`src/rtl/grey_conv_arbiter.sv`:
```
// Round-robin arbiter sharing one Gray-to-binary converter among N requesters.
// Optional even-parity output enabled by defining GREY_ARB_PARITY_EN.
//
// state | meaning
// IDLE  | searching for a requester from ptr upward, grant strobed combinationally
// CONV  | converting the captured Gray word, result registered on exit
// DONE  | result held on out_* until out_ready
module grey_conv_arbiter #(
    parameter int WIDTH = 4,
    parameter int N     = 4
) (
    input  logic                   clk,
    input  logic                   rst,
    input  logic [N-1:0]           req_valid,
    input  logic [N*WIDTH-1:0]     req_gray,
    output logic [N-1:0]           req_ready,
    output logic                   out_valid,
    input  logic                   out_ready,
    output logic [WIDTH-1:0]       out_bin,
    output logic [$clog2(N)-1:0]   out_id
`ifdef GREY_ARB_PARITY_EN
    ,
    output logic                   out_par
`endif
);

    localparam int IDW = $clog2(N);

    typedef enum logic [1:0] {
        IDLE = 2'd0,
        CONV = 2'd1,
        DONE = 2'd2
    } state_t;

    state_t           state;
    logic [IDW-1:0]   ptr;
    logic [IDW-1:0]   cap_id;
    logic [WIDTH-1:0] cap_gray;
    logic [IDW-1:0]   win_id;
    logic             win_hit;
    logic [IDW-1:0]   idx;
    logic [WIDTH-1:0] conv_bin;

    function automatic logic [WIDTH-1:0] g2b(input logic [WIDTH-1:0] g);
        logic [WIDTH-1:0] b;
        b = '0;
        b[WIDTH-1] = g[WIDTH-1];
        for (int k = WIDTH - 2; k >= 0; k--) begin
            b[k] = b[k+1] ^ g[k];
        end
        return b;
    endfunction

    // Scan offsets high to low so the nearest set bit at/after ptr wins; N is a power of two so the add wraps.
    always_comb begin
        win_id  = ptr;
        win_hit = 1'b0;
        idx     = '0;
        for (int k = N - 1; k >= 0; k--) begin
            idx = ptr + IDW'(k);
            if (req_valid[idx]) begin
                win_id  = idx;
                win_hit = 1'b1;
            end
        end
    end

    always_comb begin
        req_ready = '0;
        if (state == IDLE && !rst && win_hit) begin
            req_ready[win_id] = 1'b1;
        end
    end

    assign conv_bin = g2b(cap_gray);

    always_ff @(posedge clk) begin
        if (rst) begin
            state     <= IDLE;
            ptr       <= '0;
            cap_id    <= '0;
            cap_gray  <= '0;
            out_valid <= 1'b0;
            out_bin   <= '0;
            out_id    <= '0;
`ifdef GREY_ARB_PARITY_EN
            out_par   <= 1'b0;
`endif
        end else begin
            case (state)
                IDLE: begin
                    if (win_hit) begin
                        cap_gray <= req_gray[int'(win_id)*WIDTH +: WIDTH];
                        cap_id   <= win_id;
                        ptr      <= win_id + IDW'(1);
                        state    <= CONV;
                    end
                end
                CONV: begin
                    out_bin   <= conv_bin;
                    out_id    <= cap_id;
                    out_valid <= 1'b1;
`ifdef GREY_ARB_PARITY_EN
                    out_par   <= ^conv_bin;
`endif
                    state     <= DONE;
                end
                DONE: begin
                    if (out_ready) begin
                        out_valid <= 1'b0;
                        state     <= IDLE;
                    end
                end
                default: state <= IDLE;
            endcase
        end
    end

endmodule

```
`config.mk`:
```
export PLATFORM = asap7
export DESIGN_NAME = grey_conv_arbiter
export DESIGN_NICKNAME = d
export VERILOG_FILES = /design/src/rtl/grey_conv_arbiter.sv
export SDC_FILE = /design/constraint.sdc
export NUM_CORES = 1
export LEC_CHECK = 0
export BUFFER_PORTS_ARGS = -buffer_cell BUFx2_ASAP7_75t_R
export CORE_MARGIN = 1.5
export CORE_UTILIZATION = 55
export CORNER = BC
export DETAILED_ROUTE_END_ITERATION = 16
export PLACE_DENSITY = 0.83
export RECOVER_POWER = 50
export REMOVE_ABC_BUFFERS = 1
export SETUP_SLACK_MARGIN = 2.0
export SYNTH_ARGS = -nofsm -noshare
export SYNTH_HDL_FRONTEND = slang
export SYNTH_SLANG_ARGS = --single-unit
```
`constraint.sdc`:
```
# times in ps, capacitances in fF
create_clock -name clk -period 517 [get_ports clk]
set_input_delay 25.85 -clock clk [delete_from_list [all_inputs] [get_ports clk]]
set_output_delay 25.85 -clock clk [all_outputs]
set_load 2 [all_outputs]
```
==> results of run 1 <==
-- logic make-up after synthesis --
group	Yosys count
AND/OR/NAND/NOR	44
AO/OA/AOI/OAI	38
buffers and inverters	26
flip-flops	17
XOR/XNOR	4
-- report_power, final --
part	internal (W)	switching, W
registers	0.0000616	0.00000730
clock network	0.0000104	0.0000160
logic	0.0000423	0.0000346
-- sequential cells by signal (all words and copies together) (netlist names) --
register,cells
cap_gray,4
cap_id,2
out_bin,4
out_id,2
out_valid,1
ptr,2
state,2
-- per-stage QoR --
| step | std cells | utilization (%) | setup slack (ps) | total power, W |
|---|---|---|---|---|
| global placement | 193 | 68.5 | 319 | 0.000147 |
| finish | 197 | 69.5 | 275 | 0.000172 |
| global route | 197 | 69.5 | 265 | 0.000179 |
| CTS | 197 | 69.5 | 275 | 0.000173 |
| floorplan | 122 | - | 332 | 0.000133 |
| detailed placement | 193 | 68.5 | 314 | 0.000148 |
-- layout make-up --
cell class,instances,area [um^2],share of cell area (%)
flip-flops and latches,17,4.96,26.0
inverters,19,0.875,4.59
repair buffers,33,2.41,12.6
multi-input cells,86,9.43,49.5
clock buffers,4,0.292,1.53
well taps,38,1.11,5.81
-- worst reg2reg max path, delay by kind of cell, from the launching register on --
family          cells  stage delay, ps
compound gates      3              72
flops               1              54
xor+xnor            1              28
buf+inv             1              18
simple gates        1              15
-- layer usage --
layer / GRT usage [%] / part of all wire (%)
M4: 2.72 / 12
M6: 0 / 0
M7: 0 / 0
M3: 9.84 / 43
M5: 3.19 / 6.1
M2: 11.4 / 38
-- synth_stat cells --
| cell | instances |
|---|---|
| OR3x1 | 3 |
| OA21x2 | 7 |
| AOI21x1 | 8 |
| AO21x1 | 6 |
| INVx1 | 18 |
| AO221x1 | 1 |
| INVx4 | 1 |
| OR4x1 | 4 |
| NAND3x1 | 1 |
| NAND2x1 | 9 |
| AO221x2 | 2 |
| BUFx6f | 3 |
| XNOR2x2 | 3 |
| DFFHQNx1 | 17 |
| OA31x2 | 4 |
| OA211x2 | 9 |
| NOR2x1 | 1 |
| AND3x1 | 7 |
| XOR2x2 | 1 |
| OR3x2 | 1 |
| AND2x2 | 18 |
| AO31x2 | 1 |
| BUFx4f | 1 |
| BUFx3 | 3 |
-- worst paths after layout --
| path | start | endpoint | slack [ps] | cells past startpoint |
|---|---|---|---|---|
| min | rst | state[1] | 9 | 2 |
| max | ptr[1] | req_ready[2] | 275 | 6 |
| max reg2reg | ptr[1] | ptr[1] | 325 | 6 |
| min reg2reg | out_bin[1] | out_bin[1] | 52 | 2 |
==> results.json, run 1 <==
{
  "post_drt_via_cell_ratio": 6.14,
  "synth_top_area_cell": "DFFHQNx1",
  "ys_ff_latch": 17,
  "synth.distinct_cells": 24,
  "ys_seq_area_share_pct": 30.8,
  "synthXorXnorAreaFrac_pct": 3.99,
  "power.density_mw_per_mm2": 9030,
  "cts_resized": 0,
  "wl_m2_um": 113,
  "hold_violations": 0,
  "crit_top_cell": "INVx1",
  "synthAdderAreaFrac_pct": 0,
  "io_pins": 34,
  "grt_max_degree": 14,
  "grt_pass1_wl_um": 499,
  "startpoint_type": "flop",
  "finalSetupTns_ps": 0,
  "io_buffer_count": 33,
  "drc": 0,
  "routedWlPerCell_um": 1.51,
  "num_rows": 19,
  "synth.area.top_cells": "DFFHQNx1 (31%), AND2x2 (9.8%), OA211x2 (6.5%)",
  "crit_chain": "INVx1, AO221x2, AOI21x1, INVx1, AND3x1, BUFx2",
  "min_path_type": "in2reg",
  "ir_drop_mv": 4.30,
  "grt_pass1_vias": 1119,
  "cts_inserted_buffers": 3,
  "critical_path_arrival_ps": 216,
  "synth_comb_area_leader": "compound AO/OA/AOI/OAI gates",
  "critPathTopFamily": "compound AO/OA/AOI/OAI gates",
  "dr_wl_m3_um": 129,
  "synth_top_area_share_pct": 30.8,
  "area_delta_synth_final_pct": 18.6,
  "syn_inst": 129,
  "path_buf_inv": 3,
  "worstPathMaxFanout": 11,
  "setup_viol": 0,
  "postCtsSetupBuffers": 0,
  "fillers": 152,
  "worstSetupPathType": "reg2out",
  "cts_hold_buffers": 0,
  "fin_crit_sh_pct": 46.8,
  "place_congestion": 0.502,
  "status": "complete, no violations",
  "track_usage_pct": 5.49,
  "syn_avg_cell_area_um2": 0.125,
  "synthSimpleGateAreaFrac_pct": 24.8,
  "required_ps": 491,
  "wl_um": 297,
  "wl_m4_um": 35,
  "die_w_um": 8.41,
  "fmax_mhz": 4130,
  "insertion_delay_ps": 33,
  "cts_tree": "done",
  "h-tree-depth": 1,
  "hold_ws_ps": 8.69,
  "syn_area_um2": 16.1,
  "vias": 1209,
  "cp_slowest_stage_delay_ps": 54,
  "cts_num_sinks": 17,
  "drive_gt1_share_pct": 52.8,
  "drv_cap": 0,
  "dp_hpwl_um": 242,
  "cp_slowest_cell": "DFFHQNx1",
  "first_iter_violations": 26,
  "slew_headroom_pct": 71.4,
  "cts_root_buffer": "BUFx2",
  "synth_compound_area_share_pct": 29.8,
  "final_max_slew_viol_count": 0,
  "drtAntennaViolNets": 0,
  "drt_pass1_iterations": 3,
  "final_cell_mix": "BUFx2 (37), INVx1 (18), AND2x2 (18)",
  "yosys_warnings": 1,
  "final_common_cell": "BUFx2",
  "leakage_nw": 11.5,
  "fin_crit_ps": 242,
  "cp-end-kind": "output pin",
  "fin_area_um2": 19.1,
  "tightest_slew_ps": 91.6,
  "gr-total-overflow": 0,
  "num_antenna_cells": 0,
  "rsz0062_at_grt": "no",
  "clockBufferDepth": 2,
  "die-area_um2": 70.7,
  "fin_skew_ps": 2.28,
  "initial_core_util_pct": 58.6,
  "layout.nets": 183,
  "dieHeight_um": 8.41,
  "place_area_um2": 18.8,
  "clkSlewWorstSetupHoldPaths_ps": 22,
  "design.core.area_um2": 27.4
}
Power figures use the tool's default switching activity.
==> run 2: changes to the inputs <==
--- a/config.mk
+++ b/config.mk
@@ -7,10 +7,10 @@
 export LEC_CHECK = 0
 export BUFFER_PORTS_ARGS = -buffer_cell BUFx2_ASAP7_75t_R
 export CORE_MARGIN = 1.5
-export CORE_UTILIZATION = 55
+export CORE_UTILIZATION = 53
 export CORNER = BC
 export DETAILED_ROUTE_END_ITERATION = 16
-export PLACE_DENSITY = 0.83
+export PLACE_DENSITY = 0.81
 export RECOVER_POWER = 50
 export REMOVE_ABC_BUFFERS = 1
 export SETUP_SLACK_MARGIN = 2.0
==> constraint.sdc (replaced) <==
# times in ps, capacitances in fF
create_clock -name clk -period 250 [get_ports clk]
set_input_delay 12.5 -clock clk [delete_from_list [all_inputs] [get_ports clk]]
set_output_delay 12.5 -clock clk [all_outputs]
set_load 2 [all_outputs]
==> results.json, run 2 (same netlist as run 1, synthesis figures left out) <==
{
  "initial_core_util_pct": 57.5,
  "leakage_nw": 11.6,
  "post_drt_via_cell_ratio": 6.08,
  "track_usage_pct": 5.57,
  "fmax_mhz": 4350,
  "vias": 1209,
  "cts_inserted_buffers": 3,
  "io_buffer_count": 33,
  "io_pins": 34,
  "gr-total-overflow": 0,
  "fin_crit_sh_pct": 91.9,
  "m4_usage_pct": 2.88,
  "cts_tree": "done",
  "area_delta_synth_final_pct": 19.5,
  "layout.nets": 185,
  "drt_pass1_iterations": 2,
  "design.core.area_um2": 28.0,
  "setup_viol": 0,
  "clockBufferDepth": 2,
  "num_antenna_cells": 0,
  "die_w_um": 8.51,
  "m2_usage_pct": 11.8,
  "fin_skew_ps": 2.91,
  "insertion_delay_ps": 33,
  "worstSetupPathType": "reg2out",
  "routedWlPerCell_um": 1.52,
  "postCtsSetupBuffers": 0,
  "die-area_um2": 72.4,
  "final_max_slew_viol_count": 0,
  "hold_ws_ps": 9.48,
  "required_ps": 238,
  "min_delay_path_depth": 4,
  "busiest_layer": "M2",
  "min_path_type": "in2reg",
  "drtAntennaViolNets": 0,
  "tightest_slew_ps": 92.4,
  "first_iter_violations": 69,
  "startpoint_type": "flop",
  "ir_drop_mv": 7.16,
  "grt_max_degree": 14,
  "critical_path_arrival_ps": 217,
  "power_w": 0.000356,
  "grt_pass1_wl_um": 507,
  "rr_worst_depth": 6,
  "cts_resized": 0,
  "reg.largest.list": "cap_gray x4, out_bin x4",
  "cts_root_buffer": "BUFx2",
  "h-tree-depth": 1,
  "finalSetupTns_ps": 0,
  "worstPathMaxFanout": 11,
  "wl_um": 302,
  "drc": 0,
  "dp_hpwl_um": 242,
  "grt_pass1_vias": 1127,
  "hold_violations": 0,
  "r2r_slack_ps": 59,
  "cp-end-kind": "output pin",
  "status": "complete, no violations",
  "slew_headroom_pct": 71.1,
  "final_common_cell": "BUFx2",
  "clkSlewWorstSetupHoldPaths_ps": 21,
  "drv_cap": 0,
  "cts_hold_buffers": 2,
  "dieHeight_um": 8.51,
  "cts_num_sinks": 17,
  "rsz0062_at_grt": "no",
  "drive_gt1_share_pct": 53.4,
  "power.density_mw_per_mm2": 18500,
  "place_congestion": 0.529,
  "num_rows": 19,
  "use_m3_pct": 9.78,
  "final_cell_mix": "BUFx2 (39), INVx1 (18), AND2x2 (18)",
  "fin_crit_ps": 230
}
-- run 2: routing by layer --
| layer | vias up | wire [um] |
|---|---|---|
| M6 | 0 | 0 |
| M4 | 13 | 38 |
| M5 | 0 | 18 |
| M7 | - | 0 |
| M2 | 631 | 115 |
| M1 | 502 | - |
| M3 | 63 | 129 |
-- run 2: stage by stage --
| stage | worst slack [ps] | utilization, % | instances | area, um^2 |
|---|---|---|---|---|
| after floorplan | 64.8 | - | 122 | 15.3 |
| after global placement | 59.3 | 67.1 | 193 | 18.8 |
| after detailed placement | 55.0 | 67.1 | 193 | 18.8 |
| after CTS | 19.6 | 68.7 | 199 | 19.2 |
| after global routing | 11.5 | 68.7 | 199 | 19.2 |
| final | 20.3 | 68.7 | 199 | 19.2 |
-- run 2: layout make-up --
type / count / area (um^2)
Multi-Input combinational cell: 86 / 9.43
Fill cell: 164 / 8.76
Sequential cell: 17 / 4.96
Timing Repair Buffer: 35 / 2.55
Tap cell: 38 / 1.11
Inverter: 19 / 0.875
Clock buffer: 4 / 0.292
-- run 2: final timing paths --
path,startpoint,end
max reg2reg,ptr[0],cap_gray[2]
min,out_ready,state[1]
max,ptr[1],req_ready[2]
min reg2reg,cap_id[0],cap_id[0]
-- run 2: critical path, stage by stage (launching register included) --
cell      delay (ps)
DFFHQNx1          53
INVx1             18
AO221x2           29
AOI21x1           30
INVx1             22
AND3x1            16
BUFx2             15
-- run 2: power breakdown --
group          switching [W]  internal (W)  leakage (nW)
clock              0.0000324     0.0000214         0.174
combinational      0.0000716     0.0000882          8.70
sequential         0.0000151      0.000127          2.74
